$ cat config.mk
export PLATFORM = ihp-sg13g2
export DESIGN_NAME = pipeline_register
export DESIGN_NICKNAME = d
export VERILOG_FILES = /design/src/rtl/pipeline_register.sv
export SDC_FILE = /design/constraint.sdc
export NUM_CORES = 1
export LEC_CHECK = 0
export ABC_AREA = 1
export BUFFER_PORTS_ARGS = -buffer_cell sg13g2_buf_2
export CAP_MARGIN = 20
export CELL_PAD_IN_SITES_DETAIL_PLACEMENT = 0
export CELL_PAD_IN_SITES_GLOBAL_PLACEMENT = 1
export CORE_MARGIN = 25
export CORE_UTILIZATION = 34
export CTS_BUF_LIST = sg13g2_buf_8
export DETAILED_ROUTE_END_ITERATION = 12
export GPL_TIMING_DRIVEN = 0
export PLACE_DENSITY_LB_ADDON = 0.1
export SYNTH_ARGS = -nofsm -noshare
export SYNTH_HDL_FRONTEND = slang
export SYNTH_SLANG_ARGS = --single-unit
$ cat constraint.sdc
create_clock -name clk_i -period 2.1 [get_ports clk_i]
set_clock_uncertainty 0.15 [all_clocks]
set_input_delay 0 -clock clk_i [delete_from_list [all_inputs] [get_ports clk_i]]
set_output_delay 0 -clock clk_i [all_outputs]
set_load 0.02 [all_outputs]
$ cat src/rtl/pipeline_register.sv
// Multi-stage valid/ready pipeline register with bubble collapsing, stall and flush.
// Stage 0 faces the upstream side and stage DEPTH-1 drives data_o/valid_o.
module pipeline_register #(
  parameter int unsigned      WIDTH       = 32,
  parameter int unsigned      DEPTH       = 2,
  parameter logic [WIDTH-1:0] RESET_VALUE = '0
) (
  input  logic                       clk_i,
  input  logic                       rst_i,
  input  logic                       stall_i,
  input  logic                       flush_i,
  input  logic                       valid_i,
  output logic                       ready_o,
  input  logic [WIDTH-1:0]           data_i,
  output logic                       valid_o,
  input  logic                       ready_i,
  output logic [WIDTH-1:0]           data_o,
  output logic [$clog2(DEPTH+1)-1:0] occupancy_o
);

  localparam int unsigned OCC_W = $clog2(DEPTH + 1);

  logic [DEPTH-1:0] r_vld;
  logic [WIDTH-1:0] r_dat [DEPTH];

  logic [DEPTH-1:0] w_acc;
  logic [DEPTH-1:0] w_src_vld;
  logic [WIDTH-1:0] w_src_dat [DEPTH];
  logic [OCC_W-1:0] w_occ;

  // Each stage takes its source from the stage behind it; stage 0 takes the input port.
  assign w_src_vld[0] = valid_i;
  assign w_src_dat[0] = data_i;

  for (genvar g = 1; g < DEPTH; g++) begin : g_src
    assign w_src_vld[g] = r_vld[g-1];
    assign w_src_dat[g] = r_dat[g-1];
  end

  // Accept chain runs from the output back to the input, so free space anywhere
  // propagates upstream in the same cycle.
  always_comb begin
    logic acc_up;
    logic mv;
    w_acc  = '0;
    acc_up = ready_i;
    for (int k = DEPTH - 1; k >= 0; k--) begin
      mv       = r_vld[k] & acc_up;
      acc_up   = !r_vld[k] | mv;
      w_acc[k] = acc_up;
    end
  end

  always_comb begin
    w_occ = '0;
    for (int k = 0; k < DEPTH; k++) begin
      w_occ = w_occ + OCC_W'(r_vld[k]);
    end
  end

  // NOTE: sequential state uses non-blocking assignments so every stage samples
  // its source's pre-edge value; blocking here would shoot a beat through all stages.
  always_ff @(posedge clk_i or posedge rst_i) begin
    if (rst_i) begin
      r_vld <= '0;
      // NOTE: the data stages are reset (not left X) because data_o exposes
      // the output stage directly and must read RESET_VALUE out of reset.
      for (int k = 0; k < DEPTH; k++) begin
        r_dat[k] <= RESET_VALUE;
      end
    end else if (flush_i) begin
      r_vld <= '0;
    end else if (!stall_i) begin
      for (int k = 0; k < DEPTH; k++) begin
        if (w_acc[k]) begin
          r_vld[k] <= w_src_vld[k];
          if (w_src_vld[k]) begin
            r_dat[k] <= w_src_dat[k];
          end
        end
      end
    end
  end

  assign ready_o     = w_acc[0] & !stall_i & !flush_i & !rst_i;
  assign valid_o     = r_vld[DEPTH-1] & !stall_i & !flush_i;
  assign data_o      = r_dat[DEPTH-1];
  assign occupancy_o = w_occ;

endmodule

$ cat ihp-sg13g2_excerpts/config.mk
# Excerpt of ihp-sg13g2/config.mk
# A value set with ?= is a default, which the design's own settings replace.
export DONT_USE_CELLS += \
sg13g2_lgcp_1 \
sg13g2_sighold \
sg13g2_slgcp_1 \
sg13g2_dfrbp_2
export IO_PLACER_V ?= Metal2
export IO_PLACER_H ?= Metal3
export CORE_MARGIN ?= 17.5
export PLACE_DENSITY ?= 0.65
export MIN_ROUTING_LAYER    ?= Metal2
export MAX_ROUTING_LAYER    ?= Metal5
$ cat ihp-sg13g2_excerpts/tech.lef
# Excerpt of ihp-sg13g2/lef/sg13g2_tech.lef
LAYER Metal1
  TYPE ROUTING ;
  DIRECTION HORIZONTAL ;
  PITCH 0.42 ;
  WIDTH 0.16 ;
END Metal1
LAYER Metal2
  TYPE ROUTING ;
  DIRECTION VERTICAL ;
  PITCH 0.48 ;
  WIDTH 0.20 ;
END Metal2
LAYER Metal3
  TYPE ROUTING ;
  DIRECTION HORIZONTAL ;
  PITCH 0.42 ;
  WIDTH 0.20 ;
END Metal3
LAYER Metal4
  TYPE ROUTING ;
  DIRECTION VERTICAL ;
  PITCH 0.48 ;
  WIDTH 0.20 ;
END Metal4
LAYER Metal5
  TYPE ROUTING ;
  DIRECTION HORIZONTAL ;
  PITCH 0.42 ;
  WIDTH 0.20 ;
END Metal5
# Excerpt of ihp-sg13g2/lef/sg13g2_stdcell.lef
SITE CoreSite
  CLASS CORE ;
  SIZE 0.48 BY 3.78 ;
END CoreSite
$ cat ihp-sg13g2_excerpts/setRC.tcl
# Excerpt of ihp-sg13g2/setRC.tcl
# kohm/um and pF/um, for estimates until the routed wires are extracted.
set_layer_rc -layer Metal2 -resistance 2.53519E-03 -capacitance 1.69121E-04
set_layer_rc -layer Metal3 -resistance 1.54329E-03 -capacitance 1.82832E-04
set_layer_rc -layer Metal4 -resistance 6.31424E-04 -capacitance 1.66454E-04
set_layer_rc -layer Metal5 -resistance 6.84051E-04 -capacitance 8.57431E-05
set_wire_rc -signal -resistance 2.07259E-03 -capacitance 1.73072E-04
set_wire_rc -clock -resistance 2.48603E-03 -capacitance 1.44812E-04
$ cat ihp-sg13g2_excerpts/cells.lib
/* Parts of the Liberty data used for synthesis and timing (excerpt, values as in the source). It
   holds, for a selection of cell families, the type with the most instances after synthesis (run
   1). It also covers part of the worst setup path after synthesis (run 1). Delay tables are given
   for some arcs of that path, cut to the rows and columns near its slews and loads. The other
   tables are samples, cut to their first index points. Other cells, attributes and tables are
   omitted. */
/* ihp-sg13g2/lib/sg13g2_stdcell_typ_1p20V_25C.lib */
library (sg13g2_stdcell_typ_1p20V_25C) {
  delay_model : table_lookup;
  capacitive_load_unit (1,pf);
  leakage_power_unit : "1pW";
  time_unit : "1ns";
  voltage_unit : "1V";
  nom_temperature : 25;
  nom_voltage : 1.2;
  operating_conditions (sg13g2_stdcell_typ_1p20V_25C) {
    process : 1;
    temperature : 25;
    voltage : 1.2;
  }
  power_lut_template (POWER_7x7ds1) {
    variable_1 : input_transition_time;
    variable_2 : total_output_net_capacitance;
  }
  lu_table_template (TIMING_DELAY_7x7ds1) {
    variable_1 : input_net_transition;
    variable_2 : total_output_net_capacitance;
  }
  power_lut_template (passive_POWER_7x1ds1) {
    variable_1 : input_transition_time;
  }
  cell (sg13g2_and3_1) {
    area : 12.7008;
    pin (X) {
      direction : "output";
      function : "(A*B*C)";
      max_capacitance : 0.3;
      timing () {
        related_pin : "B";
        timing_sense : positive_unate;
        timing_type : combinational;
        cell_rise (TIMING_DELAY_7x7ds1) {
          index_1 ("1.263, 2.5074");
          index_2 ("0.001, 0.0234");
          values ( \
            "0.300565, 0.402416", \
            "0.391261, 0.51569" \
          );
        }
      }
    }
    pin (A) {
      direction : "input";
      capacitance : 0.00253572;
    }
    pin (B) {
      direction : "input";
      capacitance : 0.00251441;
    }
    pin (C) {
      direction : "input";
      capacitance : 0.00252248;
    }
  }
  cell (sg13g2_buf_1) {
    area : 7.2576;
    cell_leakage_power : 110.317;
    pin (X) {
      direction : "output";
      function : "A";
      max_capacitance : 0.3;
    }
    pin (A) {
      direction : "input";
      capacitance : 0.00226339;
    }
  }
  cell (sg13g2_dfrbpq_1) {
    area : 48.9888;
    cell_leakage_power : 510.516;
    pin (Q) {
      direction : "output";
      function : "IQ";
      max_capacitance : 0.3;
    }
    pin (CLK) {
      direction : "input";
      capacitance : 0.00276968;
      internal_power () {
        rise_power (passive_POWER_7x1ds1) {
          index_1 ("0.0186, 0.0966, 0.174");
          values ( \
            "0.0110468, 0.0106605, 0.0106869" \
          );
        }
      }
    }
    pin (D) {
      direction : "input";
      capacitance : 0.00141962;
    }
    pin (RESET_B) {
      direction : "input";
      capacitance : 0.00508666;
    }
    ff (IQ,IQN) {
      clear : "RESET_B'";
      clocked_on : "CLK";
      next_state : "D";
    }
  }
  cell (sg13g2_inv_1) {
    area : 5.4432;
    cell_leakage_power : 63.0032;
    pin (Y) {
      direction : "output";
      function : "!(A)";
      max_capacitance : 0.3;
      timing () {
        related_pin : "A";
        timing_sense : negative_unate;
        timing_type : combinational;
        cell_rise (TIMING_DELAY_7x7ds1) {
          index_1 ("0.0186, 0.0966");
          index_2 ("0.108, 0.18, 0.3");
          values ( \
            "0.318905, 0.518173, 0.849492", \
            "0.363448, 0.563548, 0.894211" \
          );
        }
      }
    }
    pin (A) {
      direction : "input";
      capacitance : 0.00286745;
    }
  }
  cell (sg13g2_nand2_1) {
    area : 7.2576;
    cell_leakage_power : 81.2456;
    pin (Y) {
      direction : "output";
      function : "!(A*B)";
      max_capacitance : 0.3;
      internal_power () {
        related_pin : "B";
        rise_power (POWER_7x7ds1) {
          index_1 ("0.0186, 0.0966");
          index_2 ("0.001, 0.0234, 0.039");
          values ( \
            "0.00191815, 0.00206323, 0.00203896", \
            "0.00176814, 0.00192937, 0.00193448" \
          );
        }
      }
    }
    pin (A) {
      direction : "input";
      capacitance : 0.00288593;
    }
    pin (B) {
      direction : "input";
      capacitance : 0.00297812;
    }
  }
  cell (sg13g2_o21ai_1) {
    area : 9.072;
    cell_leakage_power : 126.64;
    pin (Y) {
      direction : "output";
      function : "!((A1+A2)*B1)";
      max_capacitance : 0.3;
    }
    pin (A1) {
      direction : "input";
      capacitance : 0.00337155;
    }
    pin (A2) {
      direction : "input";
      capacitance : 0.0033406;
    }
    pin (B1) {
      direction : "input";
      capacitance : 0.00320963;
    }
  }
}
== After elaboration in Yosys (flattened, before gate mapping) ==
Cells that the tools add are included.

* Flip-flop bits (word level): 66
* Input port bits: 38
* Logic and storage cells: 32

* Add/subtract/negate cells: 1
* Equal/unequal tests: 1
* Multiplexer cells: 4
* Bitwise gates (word level): 11
* Reduce and logical (&&, ||, !) cells: 11

{| class="wikitable"
|+ Operators with widths
! operator !! number
|-
| $reduce_and 4->1 || 2
|-
| $and 1x1->1 || 7
|-
| $logic_not 1->1 || 5
|-
| $mux 2 || 2
|-
| $reduce_and 2->1 || 2
|-
| $reduce_bool 2->1 || 2
|-
| $add 1x1->2 || 1
|-
| $mux 1 || 2
|-
| $ne 2x1->1 const B || 1
|-
| $not 1->1 || 2
|-
| $or 1x1->1 || 2
|}

== Logic depth before layout (Yosys ltp) ==
Gate-level depths: netlist (run 1).

* Depth after elaboration: 7
* Mapped depth: 8
* Mapped depth without buffers: 5

== Least setup slack after synthesis (run 1) ==
Ideal clock, no wire load.

* Path type: input-to-output
* Start point: input port rst_i
* End point: output port ready_o
* Arrival: 1.343 ns
* Setup slack: 0.607 ns
* Stages: 2
* Buffers on the path: 0
* Cells stage by stage: inv_1 -> and3_1

* Longest elaborated chain between the ends: 2

{| class="wikitable"
|+ Ends and longest elaborated chain
! element !! RTL line !! source
|-
| from (decl) || 9 || <nowiki>input logic rst_i,</nowiki>
|-
| $logic_not 1->1 || 85 || <nowiki>assign ready_o = w_acc[0] & !stall_i & !flush_i & !rst_i;</nowiki>
|-
| $and 1x1->1 || 85 ||
|-
| to (decl) || 13 || <nowiki>output logic ready_o,</nowiki>
|}

Every way passes these cells.

== Worst setup path after layout (run 1) ==
* Start point: input port flush_i
* End point: register r_dat[33] in the netlist's numbering

* Longest elaborated chain between the ends: 2

{| class="wikitable"
|+ Ends and longest elaborated chain
! element !! RTL line !! source
|-
| from (decl) || 11 || <nowiki>input logic flush_i,</nowiki>
|-
| $not 1->1 (no source line) || -- ||
|-
| $reduce_and 4->1 (no source line) || -- ||
|-
| to (signal, indexed assignment) || 78 || <nowiki>r_dat[k] <= w_src_dat[k];</nowiki>
|-
| to (decl) || 24 || <nowiki>logic [WIDTH-1:0] r_dat [DEPTH];</nowiki>
|}

Every way passes these cells.
A chain may end at the register's enable or synchronous reset.

== The excerpt's cells in the synthesized netlist (run 1) ==
{| class="wikitable"
|+ Cells by type
! cell type !! number !! area (um^2)
|-
| nand2_1 || 129 || 936.2
|-
| dfrbpq_1 || 66 || 3233.3
|-
| buf_1 || 48 || 348.4
|-
| inv_1 || 4 || 21.8
|-
| o21ai_1 || 2 || 18.1
|-
| and3_1 || 1 || 12.7
|-
| other types (10) || 82 || 814.7
|-
| total || 332 || 5385.1
|}

== Slew, load and delay along the worst setup path after synthesis (run 1) ==
Ideal clock, no wire load.

* Path type: input-to-output
* Input arrival: 0.0000 ns

{| class="wikitable"
|+ Arc by arc
! cell type !! arc !! edge in and out !! input slew (ns) !! load (pF) !! arc delay (ns) !! output arrival (ns)
|-
| inv_1 || A -> Y || fall -> rise || 0.0000 || 0.3389 || 0.9464 || 0.9464
|-
| and3_1 || B -> X || rise -> rise || 1.3680 || 0.0200 || 0.3962 || 1.3426
|}

* Arrival: 1.3426 ns
* Required time: 1.9500 ns
* Setup slack: 0.6074 ns

==> results of run 1 <==
## routing by layer
layer   routed length, µm  vias up
Metal5                  0        -
Metal3               5803       29
Metal4                186        0
Metal1                  -     1470
Metal2               6596     1184
## worst register-to-register path, stage delays in order, from the launching register on
cell and delay (ns):
sg13g2_dfrbpq_1 0.21, sg13g2_nand3_1 0.07, sg13g2_buf_2 0.13, sg13g2_buf_1 0.11, sg13g2_buf_1 0.18, sg13g2_nand4_1 0.13, sg13g2_dlygate4sd3_1 0.42, sg13g2_nand2_1 0.04
## area by class of cell
type / count / area, µm²
fillers: 934 / 7655
flip-flops and latches: 66 / 3233
multi-input cells: 205 / 1700
repair buffers: 150 / 1637
plain buffers: 57 / 430.0
clock buffers: 17 / 401.0
clock inverters: 14 / 76.20
inverters: 4 / 21.77
## cell usage after synthesis
cell	n	area [µm²]
sg13g2_o21ai_1	2	18.14
sg13g2_nand3_1	34	308.4
sg13g2_nor2_1	1	7.258
sg13g2_buf_2	9	81.65
sg13g2_buf_1	48	348.4
sg13g2_nand2_1	129	936.2
sg13g2_and3_1	1	12.70
sg13g2_nand4_1	32	348.4
sg13g2_a21oi_2	1	14.52
sg13g2_nor2_2	1	10.89
sg13g2_dfrbpq_1	66	3233
sg13g2_inv_1	4	21.77
sg13g2_nand2b_1	1	9.072
sg13g2_nand2_2	1	10.89
sg13g2_nor2b_1	1	9.072
sg13g2_xor2_1	1	14.52
## state kept, by name, indices dropped and copies added (netlist names)
signal / flops
r_dat: 32
r_vld: 2
data_o: 32
## worst max-delay path by stage
stage / startpoint / to / slack, ns / depth (start not counted)
2_1_floorplan: rst_i / data_o[0] / 0.58 / 1
3_3_place_gp: rst_i / data_o[25] / 0.01 / 2
3_5_place_dp: r_vld[1] / r_dat[42] / 0.76 / 8
4_1_cts: flush_i / r_dat[52] / 0.51 / 8
5_1_grt: stall_i / r_dat[60] / 0.43 / 8
6_report: flush_i / r_dat[33] / 0.49 / 8
## through the flow
step | hold slack (ns) | area, µm² | worst slack [ns] | utilization, %
finish | 0.005421 | 7499 | 0.4917 | 49.49
global route | 0.04242 | 7499 | 0.4312 | 49.49
CTS | 0.001099 | 7499 | 0.5138 | 49.49
detailed placement | 0.03101 | 6271 | 0.7598 | 41.38
global placement | 0.03028 | 6038 | 0.01286 | 39.85
floorplan | -0.09153 | 5385 | 0.5795 | -
## what timing repair did
action | in CTS | in global routing
setup endpoints to repair | 0 | 0
gates resized for setup | 0 | 0
hold buffers | 46 | 0
endpoints found under the hold margin | 39 | 0
## cell families (layout without fill, tap and decap cells)
logic type	after synthesis	count (layout)	share of synthesized area (%)
AOI/OAI and AO/OA	3	3	0.6065
xor gates and xnor gates	1	1	0.2695
buffers and inverters	61	242	8.389
DFF	66	66	60.04
and+or+nand+nor	201	201	30.69
## power by group
group          total [W]  switching [W]  internal, W
logic           0.000540       0.000279     0.000261
clock network   0.000978       0.000369     0.000608
registers        0.00210      0.0000721      0.00203
total            0.00362       0.000720      0.00290
==> impl_summary.log, run 1 <==
INFO  metric timing.final.setup_violations = 0
INFO  metric start_util = 35.54%
INFO  metric htreeDepth = 4
INFO  metric synth.ff_latch_count = 66
INFO  metric hold_path.startpoint = valid_i
INFO  metric vias = 2,683
INFO  metric cts_root_buffer = sg13g2_buf_8
INFO  metric initial_antenna_violation_count = 0
INFO  metric core-area = 0.01515 mm²
INFO  metric mostFrequentLayoutCells = sg13g2_nand2_1, sg13g2_buf_2, sg13g2_buf_1, sg13g2_dfrbpq_1, sg13g2_dlygate4sd3_1
INFO  metric rsz0062_at_grt = no
INFO  metric maxCapViolCount = 0
INFO  metric dieArea = 0.03092 mm²
INFO  metric sum_neg_setup_slack = 0 ns
INFO  metric max_freq = 0.6218 GHz
INFO  metric crit_path_end_kind = flip-flop
INFO  metric grt_pass1_wl = 19,580 µm
INFO  metric drt.antenna.violating_nets = 0
INFO  metric clkLatencyLatePin = 0.23 ns
INFO  metric cpMaxStageDelayCell = sg13g2_dlygate4sd3_1
INFO  metric place.detailed.instances = 436
INFO  metric tap_cells = 0
INFO  metric crit_type = in -> reg
INFO  metric final_net_count = 539
INFO  metric critical_path_buf_inv_count = 5
INFO  metric grt_most_used_layer = Metal2
INFO  metric worst_setup_path_start_kind = input port
INFO  metric critical_path.max_stage_delay = 0.42 ns
INFO  metric number_of_global_route_vias_before_repair = 2,980
INFO  metric fin_cells = 513
INFO  metric port_buffers = 72
INFO  metric post_synth.cell_area_avg = 16.22 µm²
INFO  metric synth_cells = 332
INFO  metric total_power = 0.003619 W
INFO  metric reg2reg_depth = 7
INFO  metric violations = fanout limit
INFO  metric drtIter0Drc = 97
INFO  metric tightestPinTransition = 0.2454 ns
INFO  metric gpl.final_weighted_congestion = 0.5174
INFO  metric worst_path_required = 2.06 ns
INFO  metric ys_seq_area_share = 60.04%
INFO  metric reg2reg_slack = 0.55 ns
INFO  metric pin_count = 74
INFO  metric timing.hold.worst.class = in -> reg
INFO  metric final.period_utilization = 76.59%
INFO  metric report.final.hold_viol_count = 0
INFO  metric die_y = 175.9 µm
INFO  metric placement_rows = 32
INFO  metric grt_use_metal2 = 13.89%
INFO  metric timing.critical_path.cells = dlygate4sd3_1 > buf_2 > nor2_2 > buf_1 > buf_1 > nand4_1 > dlygate4sd3_1 > nand2_1
INFO  metric cts.sink_count = 66
INFO  metric global_route.usage.metal3 = 9.537%
INFO  metric drt-pass1-iter-count = 4
INFO  metric postRouteWirelength = 12,590 µm
INFO  metric timing.hold.worst_path_depth = 4
INFO  metric p_leak = 520.5 nW
INFO  metric synth_nets = 370
INFO  metric globalRoutemetal4Util = 0%
INFO  metric layout-drive-gt1-share = 19.69%
INFO  metric grt.overflow.total = 0
INFO  metric route.detailed.drc = 0
INFO  metric clk_pin_slew = 0.03 ns
INFO  metric synth-warning-count = 1
INFO  metric worst_slew_margin_rel = 90.21%
INFO  metric crit-reg2reg-launch = r_vld[1]
INFO  metric detailedPlacementHpwl = 9733 µm
INFO  metric most_common_library_cell_in_the_layout_ignoring_fill_and_taps = sg13g2_nand2_1
INFO  metric status = complete, but fails checks
INFO  metric number_of_max_fanout_violations_in_the_final_report = 1
INFO  metric tritoncts_clock_tree = done
INFO  metric tritoncts.num_buffers = 17
INFO  metric synth_cell_types = 16
INFO  metric final_max_slew_viol_count = 0
INFO  metric antenna-diode-count = 0
INFO  metric critPathTopFamily = buffers and inverters
INFO  metric avgRoutedWirePerCell = 24.53 µm
INFO  metric shortest_period_the_worst_path_allows = 1.608 ns
INFO  metric powerDensity = 482.6 mW/mm²
INFO  metric synthesis.area = 0.005385 mm²
INFO  metric worstPathArrival = 1.57 ns
INFO  metric min_to = r_dat[32]
INFO  metric max-vdd-ir-drop = 14.82 mV
INFO  metric die_x = 175.9 µm
INFO  metric postCtsSetupRepairBufs = 0
INFO  metric clock_path_buffers = 2
INFO  metric viasPerCell = 5.230
INFO  metric maximum_number_of_pins_on_one_net_before_global_route_repair = 17
INFO  metric regToRegEndpoint = r_dat[33]
INFO  metric worstPathMaxFanout = 8
INFO  metric syn_to_final_growth = 39.25%
INFO  metric global_route_usage_over_all_layers = 5.742%
(Power assumes the default switching activity.)
==> run 2, diff against run 1 <==
Clock period 2.1 ns to 1.3 ns, I/O delays scaled along.
==> impl_summary.log, run 2 (same netlist as run 1, synthesis figures left out) <==
INFO  metric powerDensity = 766.4 mW/mm²
INFO  metric grt.overflow.total = 0
INFO  metric status = complete, but fails checks
INFO  metric final_net_count = 545
INFO  metric reg2reg_depth = 5
INFO  metric worst_slack_placed = -0.02168 ns
INFO  metric drt.antenna.violating_nets = 0
INFO  metric min_to = r_dat[45]
INFO  metric cpMaxStageDelayCell = sg13g2_dlygate4sd3_1
INFO  metric gpl.final_weighted_congestion = 0.5207
INFO  metric maxCapViolCount = 0
INFO  metric place.detailed.instances = 435
INFO  metric timing.hold.worst.class = in -> reg
INFO  metric worst_slew_margin_rel = 90.10%
INFO  metric most_common_library_cell_in_the_layout_ignoring_fill_and_taps = sg13g2_nand2_1
INFO  metric drt-pass1-iter-count = 4
INFO  metric regToRegEndpoint = data_o[31]
INFO  metric fill_cells = 914
INFO  metric crit_path_end_kind = flip-flop
INFO  metric max_freq = 0.8087 GHz
INFO  metric report.final.hold_viol_count = 0
INFO  metric worst_setup_path_start_kind = input port
INFO  metric core-area = 0.01515 mm²
INFO  metric timing.hold.worst_path_depth = 5
INFO  metric grt_use_metal2 = 13.64%
INFO  metric initial_antenna_violation_count = 0
INFO  metric rsz0062_at_grt = no
INFO  metric final_max_slew_viol_count = 0
INFO  metric tritoncts_clock_tree = done
INFO  metric maximum_number_of_pins_on_one_net_before_global_route_repair = 17
INFO  metric viasPerCell = 5.104
INFO  metric globalRoutemetal4Util = 0.05756%
INFO  metric total_power = 0.005858 W
INFO  metric die_y = 175.9 µm
INFO  metric worstPathArrival = 1.20 ns
INFO  metric hold_path.startpoint = stall_i
INFO  metric mostFrequentLayoutCells = sg13g2_nand2_1, sg13g2_buf_2, sg13g2_buf_1, sg13g2_dfrbpq_1, sg13g2_dlygate4sd3_1
INFO  metric crit_type = in -> reg
INFO  metric grt_most_used_layer = Metal2
INFO  metric timing.final.setup_violations = 0
INFO  metric cts_root_buffer = sg13g2_buf_8
INFO  metric global_route_usage_over_all_layers = 5.724%
INFO  metric detailedPlacementHpwl = 9801 µm
INFO  metric route.detailed.drc = 0
INFO  metric tritoncts.num_buffers = 17
INFO  metric tightestPinTransition = 0.2482 ns
INFO  metric reg2reg_slack = 0.08 ns
INFO  metric grt_pass1_wl = 19,520 µm
INFO  metric worstPathMaxFanout = 7
INFO  metric drtIter0Drc = 97
INFO  metric sum_neg_setup_slack = 0 ns
INFO  metric final_critical_path_setup_slack = 0.06344 ns
INFO  metric clkLatencyLatePin = 0.23 ns
INFO  metric dieArea = 0.03092 mm²
INFO  metric start_util = 35.54%
INFO  metric port_buffers = 72
INFO  metric placement_rows = 32
INFO  metric fin_cells = 519
INFO  metric max-vdd-ir-drop = 23.66 mV
INFO  metric shortest_period_the_worst_path_allows = 1.237 ns
INFO  metric path_common_cell = sg13g2_dlygate4sd3_1
INFO  metric htreeDepth = 4
INFO  metric global_route.usage.metal3 = 9.616%
INFO  metric vias = 2,649
INFO  metric clk_pin_slew = 0.03 ns
INFO  metric syn_to_final_growth = 41.95%
INFO  metric timing.critical_path.cells = buf_2 > dlygate4sd3_1 > a21oi_2 > dlygate4sd3_1 > nand3_1 > nand2_1
INFO  metric avgRoutedWirePerCell = 24.61 µm
INFO  metric clock_path_buffers = 2
INFO  metric crit-reg2reg-launch = r_vld[0]
INFO  metric final.period_utilization = 95.12%
INFO  metric p_leak = 516.0 nW
INFO  metric die_x = 175.9 µm
INFO  metric tap_cells = 0
INFO  metric cts.sink_count = 66
INFO  metric pin_count = 74
INFO  metric antenna-diode-count = 0
INFO  metric critical_path.max_stage_delay = 0.45 ns
INFO  metric number_of_global_route_vias_before_repair = 2,912
INFO  metric worst_path_required = 1.26 ns
INFO  metric postRouteWirelength = 12,770 µm
INFO  metric layout-drive-gt1-share = 21.77%
INFO  metric number_of_max_fanout_violations_in_the_final_report = 1
INFO  metric violations = fanout limit
[run 2: cell types whose count changed in the layout (fill, tap and decap cells not counted), moves of 2 or more]
cell	previous run	this run
sg13g2_buf_1	80	74
sg13g2_buf_2	81	83
sg13g2_buf_4	0	5
sg13g2_dfrbpq_1	66	64
sg13g2_dfrbpq_2	0	2
sg13g2_dlygate4sd3_1	46	50
[run 2: timing repair]
action | CTS | global route
pin swaps | 0 | 1
setup buffers | 0 | 3
hold endpoints to repair | 40 | 0
gates resized for setup | 5 | 13
endpoints found under the setup margin | 24 | 53
hold buffers | 50 | 0
[run 2: area by class of cell]
cell class              count  area [µm²]  share of cell area [%]
flip-flops and latches     66        3237                   42.35
repair buffers            156        1762                   23.05
multi-input cells         205        1704                   22.29
plain buffers              57       440.9                   5.768
clock buffers              17       401.0                   5.246
clock inverters            14       76.20                  0.9969
inverters                   4       23.59                  0.3086
[run 2: routing by layer]
metal / vias up / wire (µm)
Metal1: 1474 / -
Metal3: 23 / 5912
Metal2: 1152 / 6651
Metal5: - / 0
Metal4: 0 / 206
[run 2: critical path, delay by kind of cell]
family          cells  cell delay (ns)
buf+inv             3             0.91
simple gates        2             0.13
compound gates      1             0.17
[run 2: how the worst max path moves through the flow]
stage,endpoint,start,slack [ns]
final,data_o[28],stall_i,0.06
after global routing,data_o[4],rst_i,0.0007
after CTS,ready_o,r_vld[1],0.009
after detailed placement,r_dat[43],r_vld[1],-0.02
after global placement,ready_o,rst_i,-0.02
after floorplan,r_dat[32],r_vld[1],0.31
[run 2: per-stage QoR]
stage | hold WS [ns] | instance area, µm² | util, %
3_5_place_dp | 0.03230 | 6265 | 41.34
5_1_grt | 0.03308 | 7644 | 50.44
2_1_floorplan | -0.09153 | 5387 | -
4_1_cts | 0.006410 | 7571 | 49.96
6_report | 0.01976 | 7644 | 50.44
3_3_place_gp | 0.03048 | 6040 | 39.86
[run 2: where the power goes]
| part | internal (W) | total, W | switching [W] |
|---|---|---|---|
| clock | 0.000981 | 0.00157 | 0.000586 |
| sequential | 0.00328 | 0.00340 | 0.000122 |
| combinational | 0.000434 | 0.000889 | 0.000454 |
==> run 3, diff against run 2 <==
Clock period 1.3 ns to 1.5 ns, I/O delays scaled along.
==> impl_summary.log, run 3 (same netlist as run 1, synthesis figures left out) <==
INFO  metric netSwitchingFraction = 19.86%
INFO  metric status = complete, but fails checks
INFO  metric shortest_period_the_worst_path_allows = 1.382 ns
INFO  metric clkLatencyLatePin = 0.23 ns
INFO  metric power.clock.fraction = 26.8%
INFO  metric critical_path_buf_inv_count = 5
INFO  metric viasPerCell = 5.130
INFO  metric max_freq = 0.7235 GHz
INFO  metric power_report.internal_total = 0.004057 W
INFO  metric crit_type = in -> out
INFO  metric crit_path_end_kind = output pin
INFO  metric start_util = 35.54%
INFO  metric regArea = 0.003233 mm²
INFO  metric die_y = 175.9 µm
INFO  metric critPathTopFamily = buffers and inverters
INFO  metric global_route_usage_over_all_layers = 5.695%
INFO  metric crit-reg2reg-launch = r_vld[1]
INFO  metric fill_cells = 925
INFO  metric worst_slew_margin_rel = 90.10%
INFO  metric cts_root_buffer = sg13g2_buf_8
INFO  metric power.share.combinational = 14.9%
INFO  metric sum_neg_setup_slack = 0 ns
INFO  metric syn_to_final_growth = 38.34%
INFO  metric final.period_utilization = 92.14%
INFO  metric timing.hold.worst.class = in -> reg
INFO  metric number_of_global_route_vias_before_repair = 2,894
INFO  metric violations = fanout limit
INFO  metric power.net_switching = 0.001006 W
INFO  metric detailedPlacementHpwl = 9801 µm
INFO  metric final_net_count = 535
INFO  metric timing.critical_path.cells = dlygate4sd3_1 > buf_2 > nor2_2 > buf_1 > buf_1 > and3_1 > buf_2
INFO  metric powerDensity = 679.6 mW/mm²
INFO  metric tritoncts_clock_tree = done
INFO  metric worst_path_required = 1.35 ns
INFO  metric route.detailed.drc = 0
INFO  metric most_common_library_cell_in_the_layout_ignoring_fill_and_taps = sg13g2_nand2_1
INFO  metric die_x = 175.9 µm
INFO  metric p_leak = 524.3 nW
INFO  metric rsz0062_at_grt = no
INFO  metric mostFrequentLayoutCells = sg13g2_nand2_1, sg13g2_buf_2, sg13g2_buf_1, sg13g2_dfrbpq_1, sg13g2_dlygate4sd3_1
INFO  metric worstPathMaxFanout = 8
INFO  metric htreeDepth = 4
INFO  metric clock_path_buffers = 2
INFO  metric number_of_max_fanout_violations_in_the_final_report = 1
INFO  metric grt_pass1_wl = 19,420 µm
INFO  metric tap_cells = 0
INFO  metric antenna-diode-count = 0
INFO  metric clk_pin_slew = 0.03 ns
INFO  metric gpl.final_weighted_congestion = 0.5207
INFO  metric multi_input_gate_area_in_the_final_layout = 0.001700 mm²
INFO  metric placement_rows = 32
INFO  metric drt-pass1-iter-count = 4
INFO  metric postRouteWirelength = 12,660 µm
INFO  metric cts.sink_count = 66
INFO  metric port_buffers = 72
INFO  metric max-vdd-ir-drop = 20.50 mV
INFO  metric final_max_slew_viol_count = 0
INFO  metric maxCapViolCount = 0
INFO  metric pin_count = 74
INFO  metric layout-drive-gt1-share = 20.63%
INFO  metric drt.antenna.violating_nets = 0
INFO  metric drtIter0Drc = 92
INFO  metric worst_setup_path_start_kind = input port
INFO  metric vias = 2,611
INFO  metric dieArea = 0.03092 mm²
INFO  metric avgRoutedWirePerCell = 24.87 µm
INFO  metric cpMaxStageDelayCell = sg13g2_dlygate4sd3_1
INFO  metric critical_path.max_stage_delay = 0.36 ns
INFO  metric worstPathArrival = 1.23 ns
INFO  metric timing.final.setup_violations = 0
INFO  metric hold_ws = 0.05387 ns
INFO  metric tritoncts.num_buffers = 17
INFO  metric maximum_number_of_pins_on_one_net_before_global_route_repair = 17
INFO  metric core-area = 0.01515 mm²
INFO  metric report.final.hold_viol_count = 0
INFO  metric grt.overflow.total = 0
INFO  metric tightestPinTransition = 0.2483 ns
INFO  metric hold_path.startpoint = ready_i
INFO  metric seq_power_share = 58.2%
INFO  metric initial_antenna_violation_count = 0
INFO  metric crit_start = stall_i
==> run 3: cell count changes in the layout (fill, tap and decap cells not counted), sizes merged <==
cell / before / now
buf: 180 / 177
dlygate4sd3: 50 / 43
==> run 3: power groups by stage <==
| stage | clock network (W) | registers [W] | logic [W] |
|---|---|---|---|
| 2_1_floorplan | 0 | 0.00293 | 0.000427 |
| 6_report | 0.00136 | 0.00295 | 0.000756 |
| 4_1_cts | 0.00139 | 0.00295 | 0.000781 |
| 3_5_place_dp | 0 | 0.00297 | 0.000711 |
| 3_3_place_gp | 0 | 0.00297 | 0.000688 |
| 5_1_grt | 0.00147 | 0.00297 | 0.000854 |
==> run 3: per-layer routing <==
| layer | routed length (µm) | track usage, % | up-vias |
|---|---|---|---|
| Metal5 | 0 | 0 | - |
| Metal4 | 273 | 0.1007 | 0 |
| Metal1 | - | - | 1455 |
| Metal3 | 5810 | 9.649 | 32 |
| Metal2 | 6575 | 13.43 | 1124 |
==> run 3: path summary, 6_finish.rpt <==
check                             end  slack (ns)  cells past startpoint
setup / recovery              ready_o        0.12                      7
hold / removal             data_o[29]        0.05                      6
setup reg to reg            r_dat[61]        0.15                      8
hold reg to reg            data_o[25]        0.13                      2
max in group asynchronous  data_o[16]        0.20                      6
min in group asynchronous   r_dat[63]        0.35                      4
==> run 3: per-stage QoR <==
stage	utilization [%]	setup WS [ns]	cell area, µm²	std cells	power [W]
after floorplan	-	0.5111	5387	332	0.003362
after global placement	39.86	0.1761	6040	404	0.003655
after detailed placement	41.34	0.1783	6265	435	0.003681
after CTS	49.13	0.06001	7444	509	0.005122
after global routing	49.16	0.02259	7450	509	0.005300
final	49.16	0.1179	7450	509	0.005063
==> run 3: worst min-delay path: cells and delay by family <==
| kind | cells | cell delay (ns) |
|---|---|---|
| and+or+nand+nor | 3 | 0.16 |
| buffers and inverters | 2 | 0.11 |
| AOI/OAI and AO/OA | 1 | 0.11 |
==> run 3: area by class of cell <==
| cell class | instances | share of cell area (%) |
|---|---|---|
| sequential | 66 | 43.40 |
| multi-input combinational | 205 | 22.82 |
| clock inverter | 14 | 1.023 |
| clock buffer | 17 | 5.382 |
| buffer | 57 | 5.772 |
| inverter | 4 | 0.3166 |
| timing repair buffer | 146 | 21.29 |
==> run 3: repair_timing <==
item	4_1_cts	5_1_grt
setup buffers	0	0
resized for setup	0	3
hold endpoints to repair	40	0
endpoints found under the setup margin	0	3
hold buffers	43	0
